### src/rtl/cruise_throttle_ctrl.sv
// ---------------------------------------------------------------------------
// cruise_throttle_ctrl
//
// Cruise-control throttle sequencer. After an engage request it loads an
// initial throttle value. From then on it nudges the throttle up or down by
// STEP whenever the speed comparator flags settle on "below" or "above" set
// speed. It holds the throttle when the flags settle on "equal". Brake, or
// dropping the engage request, returns the block to IDLE with zero throttle.
//
// Build option:
//   FLAG_FILTER_EN  defined   : a flag vector must be seen unchanged on
//                               SETTLE_CYC consecutive edges before it acts.
//                   undefined : every valid flag vector acts immediately, and
//                               no filter counter is built.
//
// Parameters:
//   STEP        throttle change per qualified action
//   SETTLE_CYC  consecutive identical samples needed to qualify (>= 1)
//   THR_MAX     upper throttle limit
//
// Ports:
//   clk       rising-edge clock
//   rst_n     asynchronous active-low reset
//   en        engage request (level)
//   brake     brake pedal (level), overrides everything
//   thr_init  throttle loaded on engage
//   G/Eq/L    speed above / equal / below set speed
//   throttle  registered throttle command
//   state     IDLE=0, CRUISE=1, ACCEL=2, DECEL=3
//   active    high outside IDLE
//   sat       one-cycle pulse when an action is clipped at 0 or THR_MAX
//   fault     high while the last sampled flag vector is not one-hot
// ---------------------------------------------------------------------------
module cruise_throttle_ctrl #(
  parameter int unsigned STEP       = 4,
  parameter int unsigned SETTLE_CYC = 3,
  parameter logic [7:0]  THR_MAX    = 8'd200
) (
  input  logic       clk,
  input  logic       rst_n,
  input  logic       en,
  input  logic       brake,
  input  logic [7:0] thr_init,
  input  logic       G,
  input  logic       Eq,
  input  logic       L,
  output logic [7:0] throttle,
  output logic [1:0] state,
  output logic       active,
  output logic       sat,
  output logic       fault
);

  typedef enum logic [1:0] {
    IDLE   = 2'd0,
    CRUISE = 2'd1,
    ACCEL  = 2'd2,
    DECEL  = 2'd3
  } state_t;

  localparam logic [8:0] STEP9 = 9'(STEP);
  localparam logic [8:0] MAX9  = {1'b0, THR_MAX};

  state_t     state_q, state_d;
  logic [7:0] thr_q, thr_d;
  logic       sat_q, sat_d;
  logic       fault_q, fault_d;

  logic [2:0] flags;
  logic       valid;
  logic       release_req;
  logic       live;
  logic       qual;

  logic [8:0] sum9, dif9;
  logic       up_clip, up_sat, under, dn_sat;
  logic [7:0] up_val, dn_val, init_val;

  assign flags       = {G, Eq, L};
  assign valid       = (flags == 3'b100) || (flags == 3'b010) || (flags == 3'b001);
  assign release_req = brake || !en;
  // Flags are only looked at while engaged and not being released this edge.
  assign live        = !release_req && (state_q != IDLE);

  // ---------------------------------------------------------------------
  // Flag qualification
  // ---------------------------------------------------------------------
`ifdef FLAG_FILTER_EN
  localparam int unsigned    CW       = (SETTLE_CYC < 2) ? 1 : $clog2(SETTLE_CYC + 1);
  localparam logic [CW-1:0]  SETTLE_N = CW'(SETTLE_CYC);

  logic [CW-1:0] cnt_q, cnt_d, run_cnt;
  logic [2:0]    prev_q, prev_d;

  // Length of the identical-vector run including this edge; cnt_q==0 means
  // the run was restarted, so the stored previous vector must not extend it.
  assign run_cnt = ((cnt_q != '0) && (flags == prev_q)) ? cnt_q + CW'(1) : CW'(1);
  assign qual    = (run_cnt >= SETTLE_N);

  always_comb begin
    cnt_d  = cnt_q;
    prev_d = prev_q;
    if (!live || !valid) begin
      cnt_d = '0;
    end else begin
      prev_d = flags;
      cnt_d  = qual ? '0 : run_cnt;
    end
  end

  always_ff @(posedge clk or negedge rst_n) begin
    if (!rst_n) begin
      cnt_q  <= '0;
      prev_q <= '0;
    end else begin
      cnt_q  <= cnt_d;
      prev_q <= prev_d;
    end
  end
`else
  assign qual = 1'b1;

  // SETTLE_CYC has no role without the filter; referenced only so the
  // parameter list stays identical across both builds.
  logic unused_settle;
  assign unused_settle = ^SETTLE_CYC;
`endif

  // ---------------------------------------------------------------------
  // Throttle arithmetic (9-bit so carry/borrow are visible)
  // ---------------------------------------------------------------------
  assign sum9    = {1'b0, thr_q} + STEP9;
  assign up_clip = (sum9 > MAX9);
  assign up_val  = up_clip ? THR_MAX : sum9[7:0];
  // A clip that leaves the throttle where it already was is not reported.
  assign up_sat  = up_clip && (up_val != thr_q);

  assign dif9    = {1'b0, thr_q} - STEP9;
  assign under   = dif9[8];
  assign dn_val  = under ? '0 : dif9[7:0];
  assign dn_sat  = under && (thr_q != '0);

  assign init_val = (thr_init > THR_MAX) ? THR_MAX : thr_init;

  // ---------------------------------------------------------------------
  // FSM next state / outputs
  // ---------------------------------------------------------------------
  always_comb begin
    state_d = state_q;
    thr_d   = thr_q;
    sat_d   = 1'b0;
    fault_d = fault_q;

    if (release_req) begin
      state_d = IDLE;
      thr_d   = '0;
      fault_d = 1'b0;
    end else if (state_q == IDLE) begin
      state_d = CRUISE;
      thr_d   = init_val;
      fault_d = 1'b0;
    end else if (!valid) begin
      fault_d = 1'b1;
    end else begin
      fault_d = 1'b0;
      if (qual) begin
        if (L) begin
          state_d = ACCEL;
          thr_d   = up_val;
          sat_d   = up_sat;
        end else if (G) begin
          state_d = DECEL;
          thr_d   = dn_val;
          sat_d   = dn_sat;
        end else begin
          state_d = CRUISE;
        end
      end
    end
  end

  always_ff @(posedge clk or negedge rst_n) begin
    if (!rst_n) begin
      state_q <= IDLE;
      thr_q   <= '0;
      sat_q   <= 1'b0;
      fault_q <= 1'b0;
    end else begin
      state_q <= state_d;
      thr_q   <= thr_d;
      sat_q   <= sat_d;
      fault_q <= fault_d;
    end
  end

  assign throttle = thr_q;
  assign state    = state_q;
  assign active   = (state_q != IDLE);
  assign sat      = sat_q;
  assign fault    = fault_q;

endmodule

### config.mk
export PLATFORM = ihp-sg13g2
export DESIGN_NAME = cruise_throttle_ctrl
export DESIGN_NICKNAME = d
export VERILOG_FILES = /design/src/rtl/cruise_throttle_ctrl.sv
export SDC_FILE = /design/constraint.sdc
export NUM_CORES = 1
export LEC_CHECK = 0
export ABC_CLOCK_PERIOD_IN_PS = 1400
export BUFFER_PORTS_ARGS = -buffer_cell sg13g2_buf_4
export CORE_AREA = 20 20 91 94
export DETAILED_ROUTE_END_ITERATION = 10
export DIE_AREA = 0 0 111 114
export GPL_ROUTABILITY_DRIVEN = 0
export MAX_ROUTING_LAYER = Metal4
export PLACE_DENSITY = 0.67
export SYNTH_ARGS = -nofsm -noshare
export SYNTH_HDL_FRONTEND = slang
export SYNTH_SLANG_ARGS = --single-unit
### constraint.sdc
create_clock -name clk -period 1.4 [get_ports clk]
set_input_delay 0.07 -clock clk [delete_from_list [all_inputs] [get_ports clk]]
set_output_delay 0.07 -clock clk [all_outputs]
set_load 0.02 [all_outputs]
==> results of run 1 <==
==> cells in the mapped netlist (5+ instances only) <==
cell,count
sg13g2_a221oi_1,5
sg13g2_dfrbpq_1,12
sg13g2_nand3_1,5
sg13g2_a21oi_1,10
sg13g2_nor3_1,6
sg13g2_nor2b_1,6
sg13g2_nor2_1,10
sg13g2_nand2_1,8
sg13g2_o21ai_1,15
==> stage by stage <==
step	hold slack [ns]	total power [µW]	utilization (%)	setup WS, ns	std cells
2_1_floorplan	0.1670	624.5	-	0.2410	128
3_3_place_gp	0.2408	677.2	45.12	0.1966	159
3_5_place_dp	0.2456	678.2	45.12	0.2025	159
4_1_cts	0.06192	832.9	46.03	0.1654	162
5_1_grt	0.07515	864.7	46.03	0.03399	162
6_report	0.06724	829.4	46.03	0.1505	162
==> state kept, by name, indices dropped and copies added (netlist names) <==
| signal | flops |
|---|---|
| throttle | 8 |
| state | 2 |
| fault | 1 |
| sat | 1 |
==> report_power, final <==
group | switching (µW) | total (µW) | internal (µW)
combinational | 98.8 | 184 | 84.7
clock | 75.0 | 154 | 79.0
sequential | 12.1 | 492 | 480
total | 186 | 829 | 643
==> kinds of logic after synthesis <==
logic type,share of synthesized area (%)
AOI/OAI and AO/OA,20.73
xor gates and xnor gates,3.030
buffers and inverters,13.83
DFF,30.68
muxes,3.788
and+or+nand+nor,27.94
==> metal layers <==
layer   wire length (µm)  GRT usage, %  part of all wire, %  vias to the layer above
Metal3              1891         7.467                   44                       35
Metal4               170        0.1179                  3.9                        0
Metal5                 0             -                    0                        -
Metal2              2252         13.09                   52                      495
Metal1                 -             -                    -                      540
==> final timing paths <==
kind	end	slack (ns)	depth (start not counted)
setup reg to reg	throttle[2]	0.15	7
max in group asynchronous	throttle[0]	0.98	2
setup / recovery	throttle[2]	0.15	7
min in group asynchronous	throttle[6]	0.09	1
hold reg to reg	throttle[0]	0.35	2
hold / removal	throttle[0]	0.07	3
==> cell type report <==
cell class / count / share of cell area [%]
clock buffers: 3 / 1.970
multi-input cells: 102 / 48.11
repair buffers: 40 / 22.00
flip-flops and latches: 12 / 26.60
inverters: 5 / 1.314
==> worst max-delay path, stage by stage, from the launching register on <==
cell and delay (ns):
sg13g2_dfrbpq_1 0.26, sg13g2_buf_1 0.16, sg13g2_nor2_1 0.07, sg13g2_a221oi_1 0.14, sg13g2_buf_1 0.18, sg13g2_a21oi_1 0.14, sg13g2_a22oi_1 0.12, sg13g2_o21ai_1 0.07
==> impl_summary.log, run 1 <==
INFO  metric run_status = finished, final reports clean
INFO  metric required = 1.45 ns
INFO  metric area.sequential = 587.9 µm²
INFO  metric post_synthesis_sequential_area_ratio = 30.68%
INFO  metric core_area = 0.004801 mm²
INFO  metric global_route_wire_length_before_repair = 6.984 mm
INFO  metric reg2reg_from = throttle[4]
INFO  metric cts.clk_slew.worst_paths = 0.05 ns
INFO  metric final.setup_skew = 0.005647 ns
INFO  metric grt_antenna_before_repair = 0
INFO  metric drive_above_1_share = 22.84%
INFO  metric arrival = 1.30 ns
INFO  metric mean_instance_size_in_the_synthesized_netlist = 14.97 µm²
INFO  metric detail_route.iter0.violations = 76
INFO  metric detailed_place_hpwl = 3.527 mm
INFO  metric clk-insertion-delay-late = 0.17 ns
INFO  metric start_util = 39.91%
INFO  metric first_pass_iters = 4
INFO  metric final-max-slew-violation-count = 0
INFO  metric via_count_of_the_first_global_routing_pass = 1123
INFO  metric ctsResizeCount = 0
INFO  metric cts.htree.levels = 1
INFO  metric crit_path_end_kind = register
INFO  metric ys_types = 32
INFO  metric placement.io_buffers = 27
INFO  metric drv_fanout = 0
INFO  metric hold_crit_class = primary input to register
INFO  metric cts_tree = done
INFO  metric setup_tns = 0 ns
INFO  metric netlist_area_before_placement = 0.001916 mm²
INFO  metric num_io_pins = 28
INFO  metric leakagePower = 0.1711 µW
INFO  metric ant_nets = 0
INFO  metric cts.hold.buffers_added = 0
INFO  metric critPathLaunch = throttle[4]
INFO  metric cts.path.max_buffers = 2
INFO  metric max-cap-violations = 0
INFO  metric synth_top_cell_by_area = sg13g2_dfrbpq_1
INFO  metric tritoncts.num_buffers = 3
INFO  metric rsz0062_at_grt = no
INFO  metric layout.cells.most_common_list = 30 x sg13g2_buf_4, 15 x sg13g2_o21ai_1, 13 x sg13g2_buf_1
INFO  metric fin_crit_sh = 89.25%
INFO  metric final-setup-viol-count = 0
INFO  metric min_from = thr_init[0]
INFO  metric layout_area_overhead = 15.34%
INFO  metric postSynthRegisterBits = 12
INFO  metric power.density = 375.3 mW/mm²
INFO  metric synth.top_cells.by_area = sg13g2_dfrbpq_1 31%, sg13g2_buf_16 7.1%, sg13g2_o21ai_1 7.1%
INFO  metric worst-slew-pin-transition = 0.2980 ns
INFO  metric clock_root_cell = sg13g2_buf_4
INFO  metric rows = 18
INFO  metric dieArea = 0.01265 mm²
INFO  metric multi_input_area = 0.001063 mm²
INFO  metric postSynth.topFlopCell = sg13g2_dfrbpq_1
INFO  metric ir_drop = 5319 µV
INFO  metric post-route-cell-area = 0.002210 mm²
INFO  metric vias_per_cell = 6.605
INFO  metric die_y = 114 µm
INFO  metric grt_max_degree = 9
INFO  metric clock_sinks = 12
INFO  metric drc_errors = 0
INFO  metric timing.max_slew.rel_slack = 88.12%
INFO  metric maxClockFrequency = 0.8003 GHz
INFO  metric layout.cells.most_common = sg13g2_buf_4
INFO  metric number_of_inserted_filler_cells_in_the_final_layout = 316
INFO  metric postSynthCellCount = 128
INFO  metric die-width = 111 µm
INFO  metric n_tap_cell = 0
INFO  metric top_cell_type_s_share_of_synthesized_area = 30.68%
INFO  metric diodes = 0
INFO  metric setup.worst_path.start_class = register
INFO  metric wl_per_instance = 26.63 µm
INFO  metric vias = 1070
INFO  metric grt.overflow.total = 0
INFO  metric path_max_fanout = 7
INFO  metric cts.repair_timing.setup_buffer_count = 0
INFO  metric nNetsFinal = 179
INFO  metric hold_violations = 0
INFO  metric ys.warnings.count = 1
INFO  metric criticalPathCategory = register to register
INFO  metric synth_nets = 143
INFO  metric total_grt_usage = 6.957%
INFO  metric final_routed_wirelength = 4.314 mm
INFO  metric final_min_period = 1.249 ns
INFO  metric detailed_place.area = 0.002166 mm²
Power figures use the tool's default switching activity.
==> inputs of run 2 (changes only) <==
--- a/config.mk
+++ b/config.mk
@@ -13,6 +13,7 @@
 export GPL_ROUTABILITY_DRIVEN = 0
 export MAX_ROUTING_LAYER = Metal4
 export PLACE_DENSITY = 0.67
+export RECOVER_POWER = 50
 export SYNTH_ARGS = -nofsm -noshare
 export SYNTH_HDL_FRONTEND = slang
 export SYNTH_SLANG_ARGS = --single-unit
==> impl_summary.log, run 2 (same netlist as run 1, synthesis figures left out) <==
INFO  metric post-layout-total-power = 825.0 µW (-0.53%)
INFO  metric die-width = 111 µm (unchanged)
INFO  metric rows = 18 (unchanged)
INFO  metric max-cap-violations = 0 (unchanged)
INFO  metric ant_nets = 0 (unchanged)
INFO  metric diodes = 0 (unchanged)
INFO  metric cts.path.max_buffers = 2 (unchanged)
INFO  metric start_util = 39.91% (unchanged)
INFO  metric tritoncts.num_buffers = 3 (unchanged)
INFO  metric timing.max_slew.rel_slack = 87.71% (-0.40 points)
INFO  metric core_area = 0.004801 mm² (unchanged)
INFO  metric total_grt_usage = 6.957% (unchanged)
INFO  metric required = 1.45 ns (about the same)
INFO  metric n_tap_cell = 0 (unchanged)
INFO  metric swShare = 22.51% (+0.092 points)
INFO  metric nNetsFinal = 179 (unchanged)
INFO  metric final_min_period = 1.248 ns (-0.001342 ns)
INFO  metric p_seq_share = 59.5% (+0.2 points)
INFO  metric wl_per_instance = 26.64 µm (about the same)
INFO  metric ir_drop = 5638 µV (+6.0%)
INFO  metric layout.cells.most_common = sg13g2_buf_4
INFO  metric cts.repair_timing.setup_buffer_count = 0 (unchanged)
INFO  metric total_switching_power = 185.7 µW (-0.12%)
INFO  metric setup.worst_path.start_class = register
INFO  metric leakagePower = 0.1720 µW (+0.56%)
INFO  metric fin_crit_sh = 89.15% (-0.096 points)
INFO  metric reg2reg_from = throttle[4]
INFO  metric arrival = 1.30 ns (about the same)
INFO  metric timing.critical_path.slowest_stage_cell = sg13g2_dfrbpq_1
INFO  metric hold_crit_class = primary input to register
INFO  metric cts_tree = done
INFO  metric drc_errors = 0 (unchanged)
INFO  metric worst_r2r_endpoint = throttle[2]
INFO  metric grt_antenna_before_repair = 0 (unchanged)
INFO  metric metal4RoutedLength = 164 µm (-3.5%)
INFO  metric crit_top_cell = sg13g2_buf_1
INFO  metric path_max_fanout = 7 (unchanged)
INFO  metric power.internal = 639.2 µW (-0.64%)
INFO  metric global_route_wire_length_before_repair = 6.984 mm (unchanged)
INFO  metric grt.overflow.total = 0 (unchanged)
INFO  metric ctsResizeCount = 0 (unchanged)
INFO  metric crit_path_cell_trace = buf_1, nor2_1, a221oi_1, buf_1, a21oi_1, a22oi_1, o21ai_1
INFO  metric worst-slew-pin-transition = 0.3081 ns (+0.01014 ns)
INFO  metric final-setup-viol-count = 0 (unchanged)
INFO  metric final.setup_skew = 0.005563 ns (-0.00008364 ns)
INFO  metric maxClockFrequency = 0.8012 GHz (+0.11%)
INFO  metric final-max-slew-violation-count = 0 (unchanged)
INFO  metric drv_fanout = 0 (unchanged)
INFO  metric num_io_pins = 28 (unchanged)
INFO  metric clock_root_cell = sg13g2_buf_4
INFO  metric pwr-share-clk = 18.7% (about the same)
INFO  metric cts.htree.levels = 1 (unchanged)
INFO  metric pwr-share-comb = 21.8% (-0.3 points)
INFO  metric criticalPathCategory = register to register
INFO  metric detailed_place.area = 0.002166 mm² (unchanged)
INFO  metric vias = 1078 (+0.75%)
INFO  metric detail_route.iter0.violations = 84 (+11%)
INFO  metric post-route-cell-area = 0.002159 mm² (-2.3%)
INFO  metric grt_max_degree = 9 (unchanged)
INFO  metric min_from = thr_init[0]
INFO  metric clk-insertion-delay-late = 0.17 ns (about the same)
INFO  metric cell_class_contributing_the_biggest_share_of_worst_path_delay = compound AO/OA/AOI/OAI gates
INFO  metric number_of_inserted_filler_cells_in_the_final_layout = 322 (+1.9%)
INFO  metric hold_violations = 0 (unchanged)
INFO  metric rsz0062_at_grt = no
INFO  metric hold_path_end = throttle[0]
INFO  metric wl_metal3 = 1.897 mm (+0.32%)
INFO  metric crit_path_end_kind = register
INFO  metric via_count_of_the_first_global_routing_pass = 1123 (unchanged)
INFO  metric detail_route.wirelength.metal2 = 2.254 mm (about the same)
INFO  metric layoutNonFillerInstCount = 162 (unchanged)
INFO  metric setup_tns = 0 ns (unchanged)
INFO  metric number_of_flip_flops_under_the_largest_register_name = 8 (unchanged)
INFO  metric path_buf_inv = 2 (unchanged)
INFO  metric dpl.cell_count = 159 (unchanged)
INFO  metric timing.hold.worst_path_depth = 3 (unchanged)
INFO  metric clock_sinks = 12 (unchanged)
INFO  metric placement.io_buffers = 27 (unchanged)
INFO  metric power.density = 382.1 mW/mm² (+1.8%)
INFO  metric first_pass_iters = 4 (unchanged)
INFO  metric final_util = 44.97% (-1.1 points)
INFO  metric detailed_place_hpwl = 3.527 mm (unchanged)
INFO  metric logic_depth_of_the_worst_setup_path_including_buffers = 7 (unchanged)
INFO  metric cts.clk_slew.worst_paths = 0.05 ns (about the same)
INFO  metric cts.hold.buffers_added = 0 (unchanged)
INFO  metric timing.critical_path.slowest_cell_delay = 0.26 ns (about the same)
INFO  metric vias_per_cell = 6.654 (+0.75%)
INFO  metric setup_slack_of_the_most_critical_reg_to_reg_path = 0.15 ns (about the same)
INFO  metric drive_above_1_share = 18.52% (-4.3 points)
INFO  metric run_status = finished, final reports clean
INFO  metric dieArea = 0.01265 mm² (unchanged)
INFO  metric die_y = 114 µm (unchanged)
INFO  metric layout_area_overhead = 12.69%
INFO  metric final_routed_wirelength = 4.316 mm (about the same)
INFO  metric r2r.worst_path.cells = 7 (unchanged)
INFO  metric layout.cells.most_common_list = 23 x sg13g2_buf_4, 20 x sg13g2_buf_1, 15 x sg13g2_o21ai_1
==> run 2: cell types whose count changed in the layout (fill, tap and decap cells not counted) <==
cell,change
sg13g2_buf_1,+7
sg13g2_buf_4,-7
==> run 2: layout make-up <==
| type | instances | area [µm²] | area share, % |
|---|---|---|---|
| Timing Repair Buffer | 40 | 435.5 | 20.17 |
| Sequential cell | 12 | 587.9 | 27.23 |
| Multi-Input combinational cell | 102 | 1063 | 49.24 |
| Clock buffer | 3 | 43.55 | 2.017 |
| Inverter | 5 | 29.03 | 1.345 |
==> run 2: worst reg2reg max path, stage by stage, from the launching register on <==
cell and delay, ns:
sg13g2_dfrbpq_1 0.26, sg13g2_buf_1 0.16, sg13g2_nor2_1 0.07, sg13g2_a221oi_1 0.14, sg13g2_buf_1 0.18, sg13g2_a21oi_1 0.14, sg13g2_a22oi_1 0.12, sg13g2_o21ai_1 0.07
==> run 2: per-layer routing <==
layer | share of wire, % | vias up | track usage (%)
Metal4 | 3.8 | 0 | 0.1179
Metal1 | - | 540 | -
Metal3 | 44 | 36 | 7.467
Metal2 | 52 | 502 | 13.09
Metal5 | 0 | - | -
==> run 2: power by group through the flow <==
stage	Clock (µW)	Combinational, µW	Sequential, µW
floorplan	0	122	503
global placement	0	180	497
detailed placement	0	181	498
CTS	159	183	491
global route	170	197	493
finish	154	180	491
==> run 2: metrics by stage <==
step           hold slack (ns)  worst slack [ns]
5_1_grt                0.07515           0.03399
3_3_place_gp            0.2408            0.1966
6_report               0.06801            0.1519
4_1_cts                0.06192            0.1654
3_5_place_dp            0.2456            0.2025
2_1_floorplan           0.1670            0.2410
==> run 2: worst max path at each step <==
stage,startpoint,endpoint,slack [ns]
final,throttle[4],throttle[2],0.15
after global routing,throttle[4],throttle[2],0.03
after CTS,throttle[4],throttle[2],0.17
after detailed placement,throttle[4],throttle[6],0.20
after global placement,throttle[4],throttle[6],0.20
after floorplan,throttle[3],throttle[0],0.24
==> inputs of run 3 (changes only) <==
--- a/config.mk
+++ b/config.mk
@@ -5,12 +5,13 @@
 export SDC_FILE = /design/constraint.sdc
 export NUM_CORES = 1
 export LEC_CHECK = 0
-export ABC_CLOCK_PERIOD_IN_PS = 1400
+export ABC_CLOCK_PERIOD_IN_PS = 1600
 export BUFFER_PORTS_ARGS = -buffer_cell sg13g2_buf_4
 export CORE_AREA = 20 20 91 94
 export DETAILED_ROUTE_END_ITERATION = 10
 export DIE_AREA = 0 0 111 114
 export GPL_ROUTABILITY_DRIVEN = 0
+export HOLD_SLACK_MARGIN = 0.05
 export MAX_ROUTING_LAYER = Metal4
 export PLACE_DENSITY = 0.67
 export RECOVER_POWER = 50
==> constraint.sdc (replaced) <==
create_clock -name clk -period 1.6 [get_ports clk]
set_input_delay 0.08 -clock clk [delete_from_list [all_inputs] [get_ports clk]]
set_output_delay 0.08 -clock clk [all_outputs]
set_load 0.05 [all_outputs]
==> impl_summary.log, run 3 (same netlist as run 1, synthesis figures left out) <==
INFO  metric drc_errors = 0 (unchanged)
INFO  metric detail_route.iter0.violations = 144 (+71%)
INFO  metric post-layout-total-power = 733.3 µW (-11%)
INFO  metric clock_root_cell = sg13g2_buf_4
INFO  metric setup_tns = 0 ns (unchanged)
INFO  metric number_of_inserted_filler_cells_in_the_final_layout = 298 (-7.5%)
INFO  metric core_area = 0.004801 mm² (unchanged)
INFO  metric required = 1.66 ns (+0.21 ns)
INFO  metric tritoncts.num_buffers = 3 (unchanged)
INFO  metric dieArea = 0.01265 mm² (unchanged)
INFO  metric path_max_fanout = 7 (unchanged)
INFO  metric path_buf_inv = 1 (-1)
INFO  metric grt_antenna_before_repair = 0 (unchanged)
INFO  metric setup.worst_path.start_class = register
INFO  metric worst_r2r_endpoint = throttle[5]
INFO  metric maxClockFrequency = 0.6982 GHz (-13%)
INFO  metric reg2reg_from = throttle[3]
INFO  metric detailed_place_hpwl = 3.423 mm (-3.0%)
INFO  metric placement.io_buffers = 27 (unchanged)
INFO  metric run_status = finished, final reports clean
INFO  metric layout_area_overhead = 11.36%
INFO  metric grt_max_degree = 9 (unchanged)
INFO  metric power.internal = 558.5 µW (-13%)
INFO  metric n_tap_cell = 0 (unchanged)
INFO  metric crit_path_cell_trace = buf_1, nor2_1, a221oi_1, nor4_1, a221oi_1, o21ai_1
INFO  metric setup_slack_of_the_most_critical_reg_to_reg_path = 0.17 ns (+0.02 ns)
INFO  metric p_seq_share = 58.6% (-0.9 points)
INFO  metric timing.critical_path.slowest_stage_cell = sg13g2_a221oi_1
INFO  metric arrival = 1.49 ns (+0.19 ns)
INFO  metric cell_class_contributing_the_biggest_share_of_worst_path_delay = compound AO/OA/AOI/OAI gates
INFO  metric max-cap-violations = 0 (unchanged)
INFO  metric rsz0062_at_grt = no
INFO  metric final.setup_skew = 0.006972 ns (+0.001409 ns)
INFO  metric drv_fanout = 0 (unchanged)
INFO  metric fin_crit_sh = 89.51% (+0.36 points)
INFO  metric hold_violations = 0 (unchanged)
INFO  metric clock_sinks = 12 (unchanged)
INFO  metric multi_input_area = 0.001063 mm² (unchanged)
INFO  metric diodes = 0 (unchanged)
INFO  metric layout.cells.most_common = sg13g2_buf_4
INFO  metric crit_path_end_kind = register
INFO  metric worst-slew-pin-transition = 0.4896 ns (+0.1815 ns)
INFO  metric hold_crit_class = primary input to register
INFO  metric cts.htree.levels = 1 (unchanged)
INFO  metric swShare = 23.82% (+1.3 points)
INFO  metric via_count_of_the_first_global_routing_pass = 1028 (-8.5%)
INFO  metric rows = 18 (unchanged)
INFO  metric power.density = 343.7 mW/mm² (-10%)
INFO  metric hold_path_end = throttle[0]
INFO  metric pwr-share-clk = 18.4% (-0.3 points)
INFO  metric total_switching_power = 174.6 µW (-5.9%)
INFO  metric final-max-slew-violation-count = 0 (unchanged)
INFO  metric area.sequential = 587.9 µm² (unchanged)
INFO  metric die_y = 114 µm (unchanged)
INFO  metric leakagePower = 0.1769 µW (+2.8%)
INFO  metric total_grt_usage = 6.527% (-0.43 points)
INFO  metric nNetsFinal = 175 (-2.2%)
INFO  metric start_util = 39.91% (unchanged)
INFO  metric ctsResizeCount = 0 (unchanged)
INFO  metric num_io_pins = 28 (unchanged)
INFO  metric cts_tree = done
INFO  metric criticalPathCategory = register to register
INFO  metric number_of_flip_flops_under_the_largest_register_name = 8 (unchanged)
INFO  metric cts.path.max_buffers = 2 (unchanged)
INFO  metric die-width = 111 µm (unchanged)
INFO  metric vias_per_cell = 6.677 (+0.34%)
INFO  metric layout.cells.most_common_list = 23 x sg13g2_buf_4, 15 x sg13g2_o21ai_1, 14 x sg13g2_buf_1
INFO  metric ir_drop = 930.4 µV (-83%)
INFO  metric crit_top_cell = sg13g2_a221oi_1
INFO  metric final-setup-viol-count = 0 (unchanged)
INFO  metric min_from = thr_init[0]
INFO  metric first_pass_iters = 4 (unchanged)
INFO  metric pwr-share-comb = 23.1% (+1.3 points)
INFO  metric r2r.worst_path.cells = 6 (-1)
INFO  metric ant_nets = 0 (unchanged)
INFO  metric grt.overflow.total = 0 (unchanged)
INFO  metric drive_above_1_share = 20.25% (+1.7 points)
INFO  metric timing.critical_path.slowest_cell_delay = 0.44 ns (+0.18 ns)
INFO  metric wl_per_instance = 26.63 µm (about the same)
INFO  metric cts.repair_timing.setup_buffer_count = 0 (unchanged)
INFO  metric final_routed_wirelength = 4.208 mm (-2.5%)
INFO  metric clk-insertion-delay-late = 0.18 ns (about the same)
INFO  metric final_min_period = 1.432 ns (+0.1841 ns)
INFO  metric timing.max_slew.rel_slack = 80.47% (-7.2 points)
INFO  metric global_route_wire_length_before_repair = 6.436 mm (-7.8%)
INFO  metric vias = 1055 (-2.1%)
INFO  metric cts.clk_slew.worst_paths = 0.05 ns (about the same)
INFO  metric timing.hold.worst_path_depth = 3 (unchanged)
INFO  metric cts.hold.buffers_added = 0 (unchanged)
-- run 3: changes by cell type in the layout (fill, tap and decap cells not counted) --
cell,change
sg13g2_buf_2,+2
sg13g2_buf_1,-6
-- run 3: final cells by class --
class | count | share of cell area, %
clock buffer | 3 | 2.041
inverter | 5 | 1.361
multi-input combinational | 102 | 49.83
sequential | 12 | 27.55
timing repair buffer | 36 | 19.22
-- run 3: worst reg2reg max path, stage delays in order, from the launching register on --
cell             delay [ns]
sg13g2_dfrbpq_1        0.25
sg13g2_buf_1           0.17
sg13g2_nor2_1          0.08
sg13g2_a221oi_1        0.44
sg13g2_nor4_1          0.16
sg13g2_a221oi_1        0.15
sg13g2_o21ai_1         0.07
-- run 3: how the worst max path moves through the flow --
stage | start | slack (ns) | end | cells after the start
floorplan | throttle[3] | 0.35 | throttle[0] | 6
global placement | throttle[3] | 0.29 | throttle[5] | 6
detailed placement | throttle[3] | 0.22 | throttle[6] | 6
CTS | throttle[3] | 0.21 | throttle[5] | 6
global route | throttle[3] | 0.06 | throttle[5] | 6
finish | throttle[3] | 0.17 | throttle[5] | 6
-- run 3: layer usage --
metal   up-vias  routed length (µm)  part of all wire (%)  GRT usage [%]
Metal1      533                   -                     -              -
Metal2      473                2145                    51          12.58
Metal3       49                1795                    43          6.644
Metal4        0                 267                   6.3         0.3145
Metal5        -                   0                     0              -
-- run 3: metrics by stage --
step                      std cells  utilization [%]  setup slack, ns  hold WS, ns  area [µm²]
after floorplan                 128                -           0.3469       0.1770        1916
after global placement          155            44.60           0.2888       0.2528        2141
after detailed placement        155            44.60           0.2163       0.2546        2141
after CTS                       158            45.50           0.2126      0.07015        2185
after global routing            158            44.44          0.05942      0.07355        2134
final                           158            44.44           0.1678      0.07602        2134
-- run 3: power by group through the flow --
stage	combinational [µW]	clock, µW	sequential [µW]
after floorplan	109	0	453
after global placement	171	0	435
after detailed placement	172	0	435
after CTS	173	137	430
after global routing	184	148	431
final	169	135	430
